`config.mk`:
```
export PLATFORM = ihp-sg13g2
export DESIGN_NAME = usb_txn_ctrl
export DESIGN_NICKNAME = d
export VERILOG_FILES = /design/src/rtl/usb_pkg.sv /design/src/rtl/usb_txn_ctrl_timer.sv /design/src/rtl/usb_txn_ctrl.sv
export SDC_FILE = /design/constraint.sdc
export NUM_CORES = 1
export LEC_CHECK = 0
export BUFFER_PORTS_ARGS = -buffer_cell sg13g2_buf_2
export CAP_MARGIN = 40
export CORE_ASPECT_RATIO = 0.9
export CORE_MARGIN = 20
export CORE_UTILIZATION = 50
export CTS_CLUSTER_SIZE = 6
export DETAILED_ROUTE_END_ITERATION = 8
export MAX_ROUTING_LAYER = Metal4
export PLACE_DENSITY = 0.85
export SLEW_MARGIN = 25
export SYNTH_ARGS = -nofsm -noshare
export SYNTH_HDL_FRONTEND = slang
export SYNTH_SLANG_ARGS = --single-unit
export TNS_END_PERCENT = 1
```
`constraint.sdc`:
```
create_clock -name clk -period 1.29 [get_ports clk]
set_input_delay 0.0645 -clock clk [delete_from_list [all_inputs] [get_ports clk]]
set_output_delay 0.0645 -clock clk [all_outputs]
set_load 0.03 [all_outputs]
```
`src/rtl/usb_pkg.sv`:
```
// Shared types for the USB host transaction sequencer: packet types, PIDs, FSM states.
package usb_pkg;

  typedef enum logic [1:0] {
    NONE = 2'b00,
    TOK  = 2'b01,
    DATA = 2'b10,
    HS   = 2'b11
  } pkt_type_t;

  localparam logic [3:0] ACK   = 4'b0010;
  localparam logic [3:0] NAK   = 4'b1010;
  localparam logic [3:0] STALL = 4'b1110;
  localparam logic [3:0] DATA0 = 4'b0011;
  localparam logic [3:0] DATA1 = 4'b1011;

  typedef enum logic [2:0] {
    IDLE,
    TOKEN,
    OUT_DATA,
    WAIT_HS,
    WAIT_DATA,
    SEND_HS,
    DONE
  } state_t;

endpackage

```
`src/rtl/usb_txn_ctrl_timer.sv`:
```
// Response timeout counter: reads 0 after clear, counts while enabled, flags when it reaches TIMEOUT.
module txn_timer #(
  parameter logic [7:0] TIMEOUT = 8'd255
) (
  input  logic clk,
  input  logic rst,
  input  logic i_clear,
  input  logic i_enable,
  output logic o_expired
);

  logic [7:0] r_count;

  always_ff @(posedge clk) begin
    if (rst || i_clear) begin
      r_count <= 8'd0;
    end else if (i_enable && !o_expired) begin
      r_count <= r_count + 8'd1;
    end
  end

  assign o_expired = (r_count == TIMEOUT);

endmodule

```
`src/rtl/usb_txn_ctrl.sv`:
```
// Host-side USB transaction sequencer (token/data/handshake with NAK/timeout retry).
// Optional retry statistics counter enabled by defining USB_TXN_STATS_EN.
module usb_txn_ctrl
  import usb_pkg::*;
#(
  parameter logic [7:0] TIMEOUT = 8'd255,
  parameter logic [3:0] MAX_TRY = 4'd8
) (
  input  logic       clk,
  input  logic       rst,
  input  logic       start,
  input  logic       is_in,
  output logic       tx_go,
  output logic [1:0] tx_type,
  input  logic       tx_done,
  output logic       re,
  input  logic       rx_done,
  input  logic [3:0] rx_pid,
  input  logic       rx_ok,
  output logic       busy,
  output logic       txn_done,
  output logic       txn_err,
  output logic [7:0] retry_total
);

  state_t     r_state;
  state_t     w_nextState;
  logic       r_isIn;
  logic [3:0] r_tryCnt;
  logic       r_err;
  logic       r_txGo;
  logic       w_fail;
  logic       w_doneErr;
  logic       w_waiting;
  logic       w_expired;
  pkt_type_t  w_txType;

  assign w_waiting = (r_state == WAIT_HS) || (r_state == WAIT_DATA);

  txn_timer #(.TIMEOUT(TIMEOUT)) u_timer (
    .clk      (clk),
    .rst      (rst),
    .i_clear  (!w_waiting),
    .i_enable (w_waiting),
    .o_expired(w_expired)
  );

  // A received packet always takes priority over a timeout expiring in the same cycle.
  always_comb begin
    w_nextState = r_state;
    w_fail      = 1'b0;
    w_doneErr   = 1'b0;
    case (r_state)
      IDLE:      if (start) w_nextState = TOKEN;
      TOKEN:     if (tx_done) w_nextState = r_isIn ? WAIT_DATA : OUT_DATA;
      OUT_DATA:  if (tx_done) w_nextState = WAIT_HS;
      WAIT_HS: begin
        if (rx_done) begin
          if (rx_ok && rx_pid == ACK) begin
            w_nextState = DONE;
          end else if (rx_ok && rx_pid == STALL) begin
            w_nextState = DONE;
            w_doneErr   = 1'b1;
          end else begin
            w_fail = 1'b1;
          end
        end else if (w_expired) begin
          w_fail = 1'b1;
        end
      end
      WAIT_DATA: begin
        if (rx_done) begin
          if (rx_ok && (rx_pid == DATA0 || rx_pid == DATA1)) begin
            w_nextState = SEND_HS;
          end else if (rx_ok && rx_pid == STALL) begin
            w_nextState = DONE;
            w_doneErr   = 1'b1;
          end else begin
            w_fail = 1'b1;
          end
        end else if (w_expired) begin
          w_fail = 1'b1;
        end
      end
      SEND_HS:   if (tx_done) w_nextState = DONE;
      DONE:      w_nextState = IDLE;
      default:   w_nextState = IDLE;
    endcase
    if (w_fail) begin
      if (r_tryCnt == MAX_TRY - 4'd1) begin
        w_nextState = DONE;
        w_doneErr   = 1'b1;
      end else begin
        w_nextState = TOKEN;
      end
    end
  end

  always_ff @(posedge clk) begin
    if (rst) begin
      r_state  <= IDLE;
      r_isIn   <= 1'b0;
      r_tryCnt <= 4'd0;
      r_err    <= 1'b0;
      r_txGo   <= 1'b0;
    end else begin
      r_state <= w_nextState;
      r_txGo  <= (w_nextState != r_state) &&
                 (w_nextState inside {TOKEN, OUT_DATA, SEND_HS});
      if (r_state == IDLE && start) begin
        r_isIn   <= is_in;
        r_tryCnt <= 4'd0;
      end else if (w_fail && w_nextState == TOKEN) begin
        r_tryCnt <= r_tryCnt + 4'd1;
      end
      if (w_nextState == DONE) begin
        r_err <= w_doneErr;
      end
    end
  end

  always_comb begin
    w_txType = NONE;
    case (r_state)
      TOKEN:    w_txType = TOK;
      OUT_DATA: w_txType = DATA;
      SEND_HS:  w_txType = HS;
      default:  w_txType = NONE;
    endcase
  end

  assign tx_go    = r_txGo;
  assign tx_type  = w_txType;
  assign re       = w_waiting;
  assign busy     = (r_state != IDLE);
  assign txn_done = (r_state == DONE);
  assign txn_err  = (r_state == DONE) && r_err;

`ifdef USB_TXN_STATS_EN
  logic [7:0] r_retryTotal;
  logic       w_retry;

  assign w_retry = w_fail && (w_nextState == TOKEN);

  always_ff @(posedge clk) begin
    if (rst) begin
      r_retryTotal <= 8'd0;
    end else if (w_retry && r_retryTotal != 8'hFF) begin
      r_retryTotal <= r_retryTotal + 8'd1;
    end
  end

  assign retry_total = r_retryTotal;
`else
  assign retry_total = 8'd0;
`endif

endmodule

```
== Word-level counts from Yosys, hierarchy flattened ==
Cells that the tools add are included.
Storage, ports and cells
  input bits: 11
  word-level logic and storage cells: 71
  output and inout port bits: 15
  register bits: 18
Operators by class
  equality and inequality tests: 17
  $add $sub $neg: 2
  reduce and logical (&&, ||, !) cells: 17
  multiplexer cells: 29
Operator list (number)
  $mux 3: 12
  $pmux 3 s6: 1
  $eq 3x3->1 const B: 5
  $mux 1: 13
  $eq 3x2->1 const B: 3
  $add 8x1->8 const B: 1
  $eq 4x2->1 const B: 2
  $eq 4x4->1 const B: 2
  $eq 8x8->1 const B: 1
  $logic_and 1x1->1: 8
  $eq 3x1->1 const B: 2
  $pmux 2 s3: 1
  $reduce_bool 3->1: 2
  $add 4x1->4 const B: 1
  $eq 4x3->1 const B: 1
  $pmux 1 s2: 2
  $logic_not 3->1: 1
  $logic_or 1x1->1: 3
  $ne 3x3->1: 1
  $logic_not 1->1: 2
  $reduce_or 2->1: 1

== Logic depth before layout (Yosys ltp) ==
Gate-level depths: netlist of the first run.
  word-level depth: 10
  depth in mapped cells: 9
  mapped depth without buffers: 7

== Modules after synthesis ==
A second synthesis of the first run with hierarchy kept.
Second synthesis, totals
  cell total of the unflattened synthesis: 154
  area total of the unflattened synthesis: 2266.1 um^2
By module, submodules not included
  usb_txn_ctrl: cells an instance 105, times used 1, area each 1464.1 um^2, sequential area each 489.9 um^2
  txn_timer: cells an instance 49, times used 1, area each 802.0 um^2, sequential area each 391.9 um^2

== Worst setup path before layout of the first run ==
OpenSTA, ideal clock, no wires.
  path kind: register to register
  start: register r_state[1]
  end: register r_tryCnt[2]
  stages on the path, launching flop included: 10
  setup time: 0.117 ns
  arrival: 1.290 ns
  required time: 1.173 ns
  period minus slack after synthesis: 1.407 ns
  buffers on the path: 2
  setup slack: -0.117 ns
  cell sequence: dfrbpq_1 -> buf_8 -> nand2b_1 -> o21ai_1 -> and2_1 -> o21ai_1 -> buf_4 -> nor3_2 -> mux2_1 -> and2_1
On the way
  cells in the longest elaborated chain, start to end: 7
  elaborated cells on any way between the ends: 22
  classes of those cells: eq/ne (6); mux (12); reduce/logical (4)
Ends and longest elaborated chain
  start, declared: RTL line usb_txn_ctrl.sv:26  | state_t r_state;
  start signal, assigned: RTL line usb_txn_ctrl.sv:107  | r_state <= w_nextState;
  $mux 3: RTL line usb_txn_ctrl.sv:61, usb_txn_ctrl.sv:75
  $mux 3, on equally long branches: RTL line usb_txn_ctrl.sv:73, usb_txn_ctrl.sv:59
  $mux 3, on equally long branches: RTL line usb_txn_ctrl.sv:72, usb_txn_ctrl.sv:58
  $pmux 3 s6: RTL line usb_txn_ctrl.sv:53  | case (r_state)
  $mux 3: RTL line usb_txn_ctrl.sv:89  | if (w_fail) begin
  $eq 3x1->1: RTL line usb_txn_ctrl.sv:113  | end else if (w_fail && w_nextState == TOKEN) begin
  $logic_and 1x1->1: RTL line usb_txn_ctrl.sv:113
  end signal, assigned: RTL line usb_txn_ctrl.sv:114  | r_tryCnt <= r_tryCnt + 4'd1;
  end, declared: RTL line usb_txn_ctrl.sv:29  | logic [3:0] r_tryCnt;
Parallel ways exist; a longest one is shown, timed or not.
A chain may end at the register's enable or synchronous reset.

== Worst setup path after layout of the first run ==
  start: register r_state[2]
  end: register r_txGo, in the netlist tx_go
On the way
  cells in the longest elaborated chain, start to end: 8
  elaborated cells on any way between the ends: 24
  classes of those cells: eq/ne (9); mux (12); reduce/logical (3)
Ends and longest elaborated chain
  $mux 3: RTL line usb_txn_ctrl.sv:61, usb_txn_ctrl.sv:75
  $mux 3, on equally long branches: RTL line usb_txn_ctrl.sv:73, usb_txn_ctrl.sv:59
  $mux 3, on equally long branches: RTL line usb_txn_ctrl.sv:72, usb_txn_ctrl.sv:58
  $pmux 3 s6: RTL line usb_txn_ctrl.sv:53
  $mux 3: RTL line usb_txn_ctrl.sv:89
  $eq 3x1->1 (tied with other cells): RTL line usb_txn_ctrl.sv:109  | (w_nextState inside {TOKEN, OUT_DATA, SEND_HS});
  $reduce_bool 3->1: RTL line usb_txn_ctrl.sv:109
  $logic_and 1x1->1 (*): RTL line usb_txn_ctrl.sv:108  | r_txGo <= (w_nextState != r_state) &&
  end signal, assigned: RTL line usb_txn_ctrl.sv:108
  end, declared: RTL line usb_txn_ctrl.sv:31  | logic r_txGo;
Mark *: on every way between the ends. The rest lies on a longest branch, timed or not.

==> results of run 1 <==
## logic make-up (layout without fill, tap and decap cells)
family	after synthesis	after routing	synth area share, %
XOR/XNOR	8	8	5.43
buffers and inverters	24	52	9.33
flip-flops	18	18	41.2
AND/OR/NAND/NOR	74	74	31.8
AO/OA/AOI/OAI	23	23	10.7
other	2	26	0.679
multiplexers	1	1	0.848
## path summary, 6_finish.rpt
path	endpoint	depth (start not counted)	slack, ps
max reg2reg	tx_go	8	40
min	r_isIn	2	50
min reg2reg	r_tryCnt[3]	1	300
max	tx_go	8	40
## repair_timing
action / in CTS / in global routing
endpoints found under the setup margin: 3 / 5
endpoints found under the hold margin: 0 / 0
setup buffers: 0 / 3
gates cloned: 0 / 0
pin swaps: 1 / 3
gates resized for setup: 4 / 3
hold buffers: 0 / 0
## report_power, final
part	internal [mW]	switching [mW]
Clock	0.0819	0.129
Combinational	0.109	0.185
Sequential	0.792	0.0166
## cell type report
cell class	count	area, µm²
fill	201	1360
multi-input combinational	106	1050
sequential	18	887
timing repair buffer	33	281
tie	26	189
inverter	12	67.1
clock buffer	5	45.4
clock inverter	2	10.9
## critical path: cells and delay by family, from the launching register on
family          cells  cell delay [ps]
xor+xnor            1              110
simple gates        3              280
buf+inv             2              200
flops               1              230
compound gates      2              330
## registers in the layout (all words and copies together) (netlist names)
name             cells
u_timer.r_count      8
r_tryCnt             4
r_state              3
r_err                1
r_isIn               1
tx_go                1
## per-layer routing
layer | up-vias | routed length (µm)
Metal1 | 589 | -
Metal2 | 492 | 2040
Metal4 | 0 | 179
Metal3 | 36 | 1940
Metal5 | - | 0
## metrics by stage
step           cell area, µm²  util (%)  setup TNS [ps]
6_report                 2530      65.1               0
5_1_grt                  2530      65.1            -115
4_1_cts                  2500      64.2               0
3_5_place_dp             2440      62.6               0
3_3_place_gp             2440      62.6               0
2_1_floorplan            2310         -            -461
## Yosys cell counts (all sizes together)
cell    number  area share, %
nand2        9            3.1
a22oi        2            1.0
mux2         1           0.85
xor2         5            3.4
tielo        1           0.34
tiehi        1           0.34
o21ai       10            4.2
and4         1           0.68
and2         9            3.8
or3          1           0.59
nor2        17            5.9
buf         12            6.3
nand3b       1           0.59
nand4        3            1.5
xnor2        3            2.0
dfrbpq      18             41
nand2b       4            1.7
nor3        14            6.6
nand3        4            1.7
nor4         1            1.0
a221oi       3            2.0
nor2b        4            1.7
inv         12            3.1
a21oi        8            3.4
and3         2            1.2
or2          4            1.7
==> results.yml, run 1 <==
detailed_routing:
  dr.first_iter.drc_count: 66
  wirelength_mm: 4.16
  num_vias: 1117
  wl_per_cell_um: 20.6
  drc_errors: 0
  drt-vias-per-instance: 5.53
  firstDrtPassIters: 4
  drtAntennaViolNets: 0
place:
  place_inst: 192
  gp_congestion: 0.670
  port_buffers: 17
  dp_hpwl_mm: 3.34
  dp_slack_ps: 8.87
clock_tree:
  numCtsBuffers: 5
  cts_sinks: 18
  clock_path_buffers: 2
  cts_tree: "built"
  cts_root_buf: "buf_2"
  clock_latency_ps: 190
  clk_pin_slew_worst_paths_ps: 60
  h-tree-depth: 2
synth:
  synth-seq-cells: 18
  synth.distinct_cells: 30
  synth_area_per_cell_um2: 14.3
  ys_seq_area_share_pct: 41.2
  syn_area_um2: 2140
  netlist_instances: 150
  yosys_warnings: 1
setup_path:
  crit_path_max_fanout: 6
  crit_arrival_ps: 1330
  crit_start: "r_state[2]"
  crit_type: "register to register"
  cp_cell_sequence: "buf_1, inv_2, a221oi_1, nor3_1, nand2b_2, xnor2_1, a221oi_1, nor3_1"
  critPathLaunchType: "register"
  cp-end-kind: "register"
  slowest_delay_ps: 230
  worstReg2RegStart: "r_state[2]"
  slowest_stage: "dfrbpq_2"
  critPathRequiredTime_ps: 1370
global_route:
  grt_pass1_vias: 1186
  grt_use_metal2_pct: 13.1
  antenna_found_initial: 0
  grtUsagemetal4_pct: 0.430
  use_metal3_pct: 8.62
  grt_use_total_pct: 7.53
  top_usage_layer: "Metal2"
  grt_pass1_wl_mm: 6.80
  grt_max_degree: 9
  overflow: 0
worst_hold_path:
  hp-start: "rst"
  hp-class: "input port to register"
floorplan:
  fp.dieH_um: 102
  coreArea_um2: 3890
  dieArea_um2: 11100
  io_pins: 26
  tap_cells: 0
  dieWidth_um: 109
  initial_core_util_pct: 55.0
  rows: 15
layout:
  layout-drive-gt1-share_pct: 17.3
  final_cell_mix: "buf_2 (24), tiehi (18), nor2_1 (16)"
  insertedDiodeCount: 0
  layout.nets: 213
  final_common_cell: "buf_2"
  area_growth_pct: 18.4
  stdcell_count: 202
sta:
  hold_violations: 0
  rsz0062_at_grt: "true"
  worst_slew_pin_slew_ps: 222
  fmax_mhz: 797
  skew_ps: 7.58
  fin_ws_ps: 35.1
  min_period_ps: 1250
  holdWs_ps: 48.6
  slew_viol_final: 0
  timing.final.crit_share_pct: 97.3
  drv_fanout: 0
  setup_violations: 0
  relSlewSlack_pct: 91.2
run:
  cap_violations: 0
power:
  p_total_mw: 1.31
  vdd_drop_max_mv: 3.36
  powerDensity_nw_per_um2: 518
  p_leak_nw: 95.9
run_status:
  status: "finished clean"
Note: power is estimated with default switching activity, not from simulation.
==> run 2: changes to the inputs <==
- CORE_ASPECT_RATIO: 0.9 -> not set
- CORE_UTILIZATION: 50 -> 55
- PLACE_DENSITY: 0.85 -> 0.88
- clock period: 1.29 -> 1.6 ns (I/O delays scaled with it)
==> run 2 against run 1 <==
Against the previous run:
- first-iteration DRC count grew 58%
- core utilization grew 4.0 points
- clock-buffer cell count is the same
- power shrank 21%
- combinational power shrank 24%
- final area shrank 4.2%
- register-to-register slack gained 70 ps
- critical path depth is the same
==> results.yml, run 2 (synthesized netlist as in run 1, its figures left out) <==
worst_hold_path:
  hp-class: "input port to register"
detailed_routing:
  dr.first_iter.drc_count: 104
  drt-vias-per-instance: 5.77
  drtAntennaViolNets: 0
  wirelength_mm: 4.28
  firstDrtPassIters: 4
  dr_wl_metal4_um: 274
  wl_per_cell_um: 22.4
  dr_wl_metal3_mm: 1.76
  num_vias: 1102
  wl_metal2_mm: 2.25
  drc_errors: 0
setup_path:
  path_delay_family: "compound AO/OA/AOI/OAI gates"
  cp_cell_sequence: "nor2b_1, a21oi_1, a221oi_1, o21ai_1, buf_1, nor2_1, or2_1, a21oi_1"
  crit_type: "register to register"
  slowest_stage: "o21ai_1"
  critPathRequiredTime_ps: 1660
  crit_buf_inv: 1
  reg2regPathDepth: 8
  rr_endpoint: "r_state[1]"
  worstReg2RegStart: "r_state[1]"
  cp-end-kind: "register"
  cp.depth: 8
  crit_top_cell: "a21oi_1"
  crit_start: "r_state[1]"
  critPathLaunchType: "register"
  slowest_delay_ps: 330
  rrSetupSlack_ps: 110
  endpoint: "r_state[1]"
  crit_path_max_fanout: 8
  crit_arrival_ps: 1560
floorplan:
  dieWidth_um: 102
  rows: 15
  io_pins: 26
  initial_core_util_pct: 60.9
  coreArea_um2: 3510
  dieArea_um2: 10500
  tap_cells: 0
  fp.dieH_um: 102
clock_tree:
  cts_root_buf: "buf_2"
  post_cts_resized: 0
  hold_buffers: 0
  h-tree-depth: 2
  clock_latency_ps: 190
  clk_pin_slew_worst_paths_ps: 60
  cts_setup_buffers: 0
  numCtsBuffers: 5
  clock_path_buffers: 2
  cts_sinks: 18
  cts_tree: "built"
sta:
  setup_violations: 0
  min_period_ps: 1490
  relSlewSlack_pct: 85.2
  rsz0062_at_grt: "false"
  slew_viol_final: 0
  worst_slew_pin_slew_ps: 371
  final.setup.tns_ps: 0
  skew_ps: 5.38
  hold_violations: 0
  drv_fanout: 0
  fmax_mhz: 670
  timing.final.crit_share_pct: 93.3
run_status:
  status: "finished clean"
global_route:
  grt_pass1_vias: 1144
  overflow: 0
  antenna_found_initial: 0
  grt_max_degree: 9
  grt_use_total_pct: 8.30
  grt_pass1_wl_mm: 6.81
layout:
  final_cell_mix: "buf_2 (22), dfrbpq_1 (18), tiehi (18)"
  largest-register: "u_timer.r_count"
  largest_reg_flops: 8
  layout.nets: 202
  layout-drive-gt1-share_pct: 13.6
  area_growth_pct: 13.4
  final_common_cell: "buf_2"
  reg.largest.list: "u_timer.r_count x8, r_tryCnt x4, r_state x3"
  insertedDiodeCount: 0
place:
  gp_congestion: 0.684
  dp_hpwl_mm: 3.58
  port_buffers: 17
power:
  p_leak_nw: 76.9
  powerDensity_nw_per_um2: 429
  vdd_drop_max_mv: 3.03
  p_total_mw: 1.04
run:
  cap_violations: 0
-- run 2: cell types whose count changed in the layout (fill, tap and decap cells not counted) --
cell / delta
buf_1: -8
dfrbpq_1: +3
dfrbpq_2: -3
buf_2: -2
buf_4: -1
inv_1: +1
inv_2: -1
nand2b_1: +1
nand2b_2: -1
nor2b_1: +1
nor2b_2: -1
-- run 2: worst min-delay path by stage --
stage / from / to / slack [ps] / cells past startpoint
global route: rst / r_isIn / 50 / 2
CTS: rst / r_isIn / 50 / 2
floorplan: rst / r_isIn / 130 / 1
global placement: rst / r_isIn / 250 / 2
detailed placement: rst / r_isIn / 260 / 2
finish: rst / r_isIn / 60 / 2
-- run 2: cell type report --
| cell class | count | area, µm² |
|---|---|---|
| inverter | 12 | 65.3 |
| timing repair buffer | 22 | 191 |
| tie | 26 | 189 |
| clock buffer | 5 | 45.4 |
| sequential | 18 | 882 |
| multi-input combinational | 106 | 1040 |
| fill | 182 | 1090 |
| clock inverter | 2 | 10.9 |
-- run 2: per-layer routing --
layer | track usage (%) | share of wire, % | up-vias
Metal3 | 8.41 | 41 | 53
Metal2 | 16.0 | 53 | 486
Metal5 | - | 0 | -
Metal4 | 0.412 | 6.4 | 0
Metal1 | - | - | 563
-- run 2: metrics by stage --
step	cells	utilization [%]	setup WS [ps]	area (µm²)	hold slack [ps]
floorplan	174	-	193	2310	133
global placement	184	67.5	240	2370	251
detailed placement	184	67.5	149	2370	258
CTS	191	69.1	125	2430	54.2
global route	191	69.1	26.6	2430	54.9
finish	191	69.1	107	2430	64.7
-- run 2: power breakdown --
part           switching (mW)  internal [mW]
Combinational           0.147         0.0765
Clock                   0.101         0.0659
Sequential             0.0143          0.636
Total                   0.263          0.779
==> run 3: changes to the inputs <==
- GPL_TIMING_DRIVEN: not set -> 0
- MAX_ROUTING_LAYER: Metal4 -> not set
- clock period: 1.6 -> 1.45 ns (I/O delays scaled with it)
==> run 3 against run 2 <==
Against the previous run:
- flip-flop and latch count is the same
- power grew 15%
- sequential power grew 9.4%
- combinational power grew 36%
- clock skew shrank 1.9 ps
- hold slack lost 12 ps
- die area is the same
- final area grew 9.3%
- setup slack lost 62 ps
- critical path depth grew 2
- maximum frequency grew 6.3%
==> results.yml, run 3 (synthesized netlist as in run 1, its figures left out) <==
clock_tree:
  cts_tree: "built"
  numCtsBuffers: 5
  clk_pin_slew_worst_paths_ps: 60
  h-tree-depth: 2
  cts_root_buf: "buf_2"
  cts_sinks: 18
  clock_latency_ps: 190
  hold_buffers: 0
  clock_path_buffers: 2
worst_hold_path:
  hp-class: "input port to register"
setup_path:
  cp-end-kind: "register"
  crit_type: "register to register"
  critPathLaunchType: "register"
  cp_cell_sequence: "buf_8, buf_8, nand3b_1, a221oi_1, o21ai_1, buf_4, buf_8, nor3_2, mux2_1, and2_1"
  crit_path_max_fanout: 8
  slowest_stage: "dfrbpq_2"
  path_delay_family: "buffers and inverters"
  crit_top_cell: "buf_8"
  slowest_delay_ps: 200
  crit_buf_inv: 4
  crit_arrival_ps: 1490
  critPathRequiredTime_ps: 1540
detailed_routing:
  firstDrtPassIters: 4
  wirelength_mm: 4.19
  wl_per_cell_um: 20.3
  dr.first_iter.drc_count: 152
  drc_errors: 0
  num_vias: 1161
  drtAntennaViolNets: 0
  drt-vias-per-instance: 5.61
layout:
  largest_reg_flops: 8
  layout-drive-gt1-share_pct: 19.3
  stdcell_area_um2: 2650
  final_cell_mix: "buf_2 (23), tiehi (18), nor2_1 (16), dfrbpq_1 (16), buf_1 (13)"
  insertedDiodeCount: 0
  largest-register: "u_timer.r_count"
  final_common_cell: "buf_2"
  area_growth_pct: 23.9
  reg.largest.list: "u_timer.r_count x8, r_tryCnt x4, r_state x3"
  layout.nets: 218
floorplan:
  io_pins: 26
  rows: 15
  fp.dieH_um: 102
  tap_cells: 0
  initial_core_util_pct: 60.9
  dieWidth_um: 102
  coreArea_um2: 3510
  dieArea_um2: 10500
sta:
  slew_viol_final: 0
  rsz0062_at_grt: "false"
  timing.final.crit_share_pct: 96.9
  drv_fanout: 0
  fmax_mhz: 712
  worst_slew_pin_slew_ps: 218
  final.setup.tns_ps: 0
  hold_violations: 0
  min_period_ps: 1410
  relSlewSlack_pct: 91.3
  skew_ps: 3.46
  setup_violations: 0
place:
  place_area_um2: 2500
  port_buffers: 17
  gp_congestion: 0.551
  dp_hpwl_mm: 3.31
global_route:
  overflow: 0
  grt_max_degree: 9
  antenna_found_initial: 0
  grt_use_total_pct: 5.82
  grt_pass1_vias: 1101
  grt_pass1_wl_mm: 6.68
run:
  cap_violations: 0
power:
  vdd_drop_max_mv: 5.36
  powerDensity_nw_per_um2: 453
  p_leak_nw: 68.7
run_status:
  status: "finished clean"
run 3: changes by cell type in the layout (fill, tap and decap cells not counted), sizes merged:
| cell | previous run | this run |
|---|---|---|
| buf | 27 | 43 |
run 3: stage by stage:
step	cells	total power [mW]	utilization [%]	worst slack (ps)	hold slack, ps
after floorplan	174	0.915	-	42.9	125
after global placement	191	0.976	70.3	128	243
after detailed placement	195	0.993	71.1	-269	262
after CTS	208	1.19	74.6	-19.6	48.1
after global routing	207	1.26	75.5	1.10	32.9
final	207	1.20	75.5	44.6	52.7
run 3: layer usage:
layer / wire (µm) / track usage (%) / vias to the layer above
Metal1: - / - / 598
Metal2: 2190 / 15.4 / 514
Metal3: 1780 / 8.76 / 49
Metal4: 227 / 0 / 0
Metal5: 0 / 0 / -
run 3: power by group:
part	total (mW)	internal (mW)	switching [mW]
sequential	0.712	0.704	0.00864
combinational	0.305	0.125	0.179
clock	0.184	0.0727	0.112
total	1.20	0.901	0.300
run 3: final timing paths:
kind                     from     endpoint  slack [ps]  depth (start not counted)
hold reg to reg   r_tryCnt[3]  r_tryCnt[3]         300                          1
hold / removal            rst       r_isIn          50                          2
setup / recovery   r_state[1]  r_tryCnt[2]          40                         10
setup reg to reg   r_state[1]  r_tryCnt[2]          40                         10
run 3: timing repair:
action | in CTS | in global routing
setup buffers | 6 | 0
endpoints found under the setup margin | 9 | 8
pin swaps | 3 | 8
resized for setup | 8 | 11
gates cloned | 0 | 0
run 3: area by class of cell:
class,instances,area (µm²)
Fill cell,157,860
Tie cell,26,189
Multi-Input combinational cell,106,1050
Inverter,12,72.6
Buffer,11,111
Clock buffer,5,45.4
Clock inverter,2,10.9
Timing Repair Buffer,27,285
Sequential cell,18,885
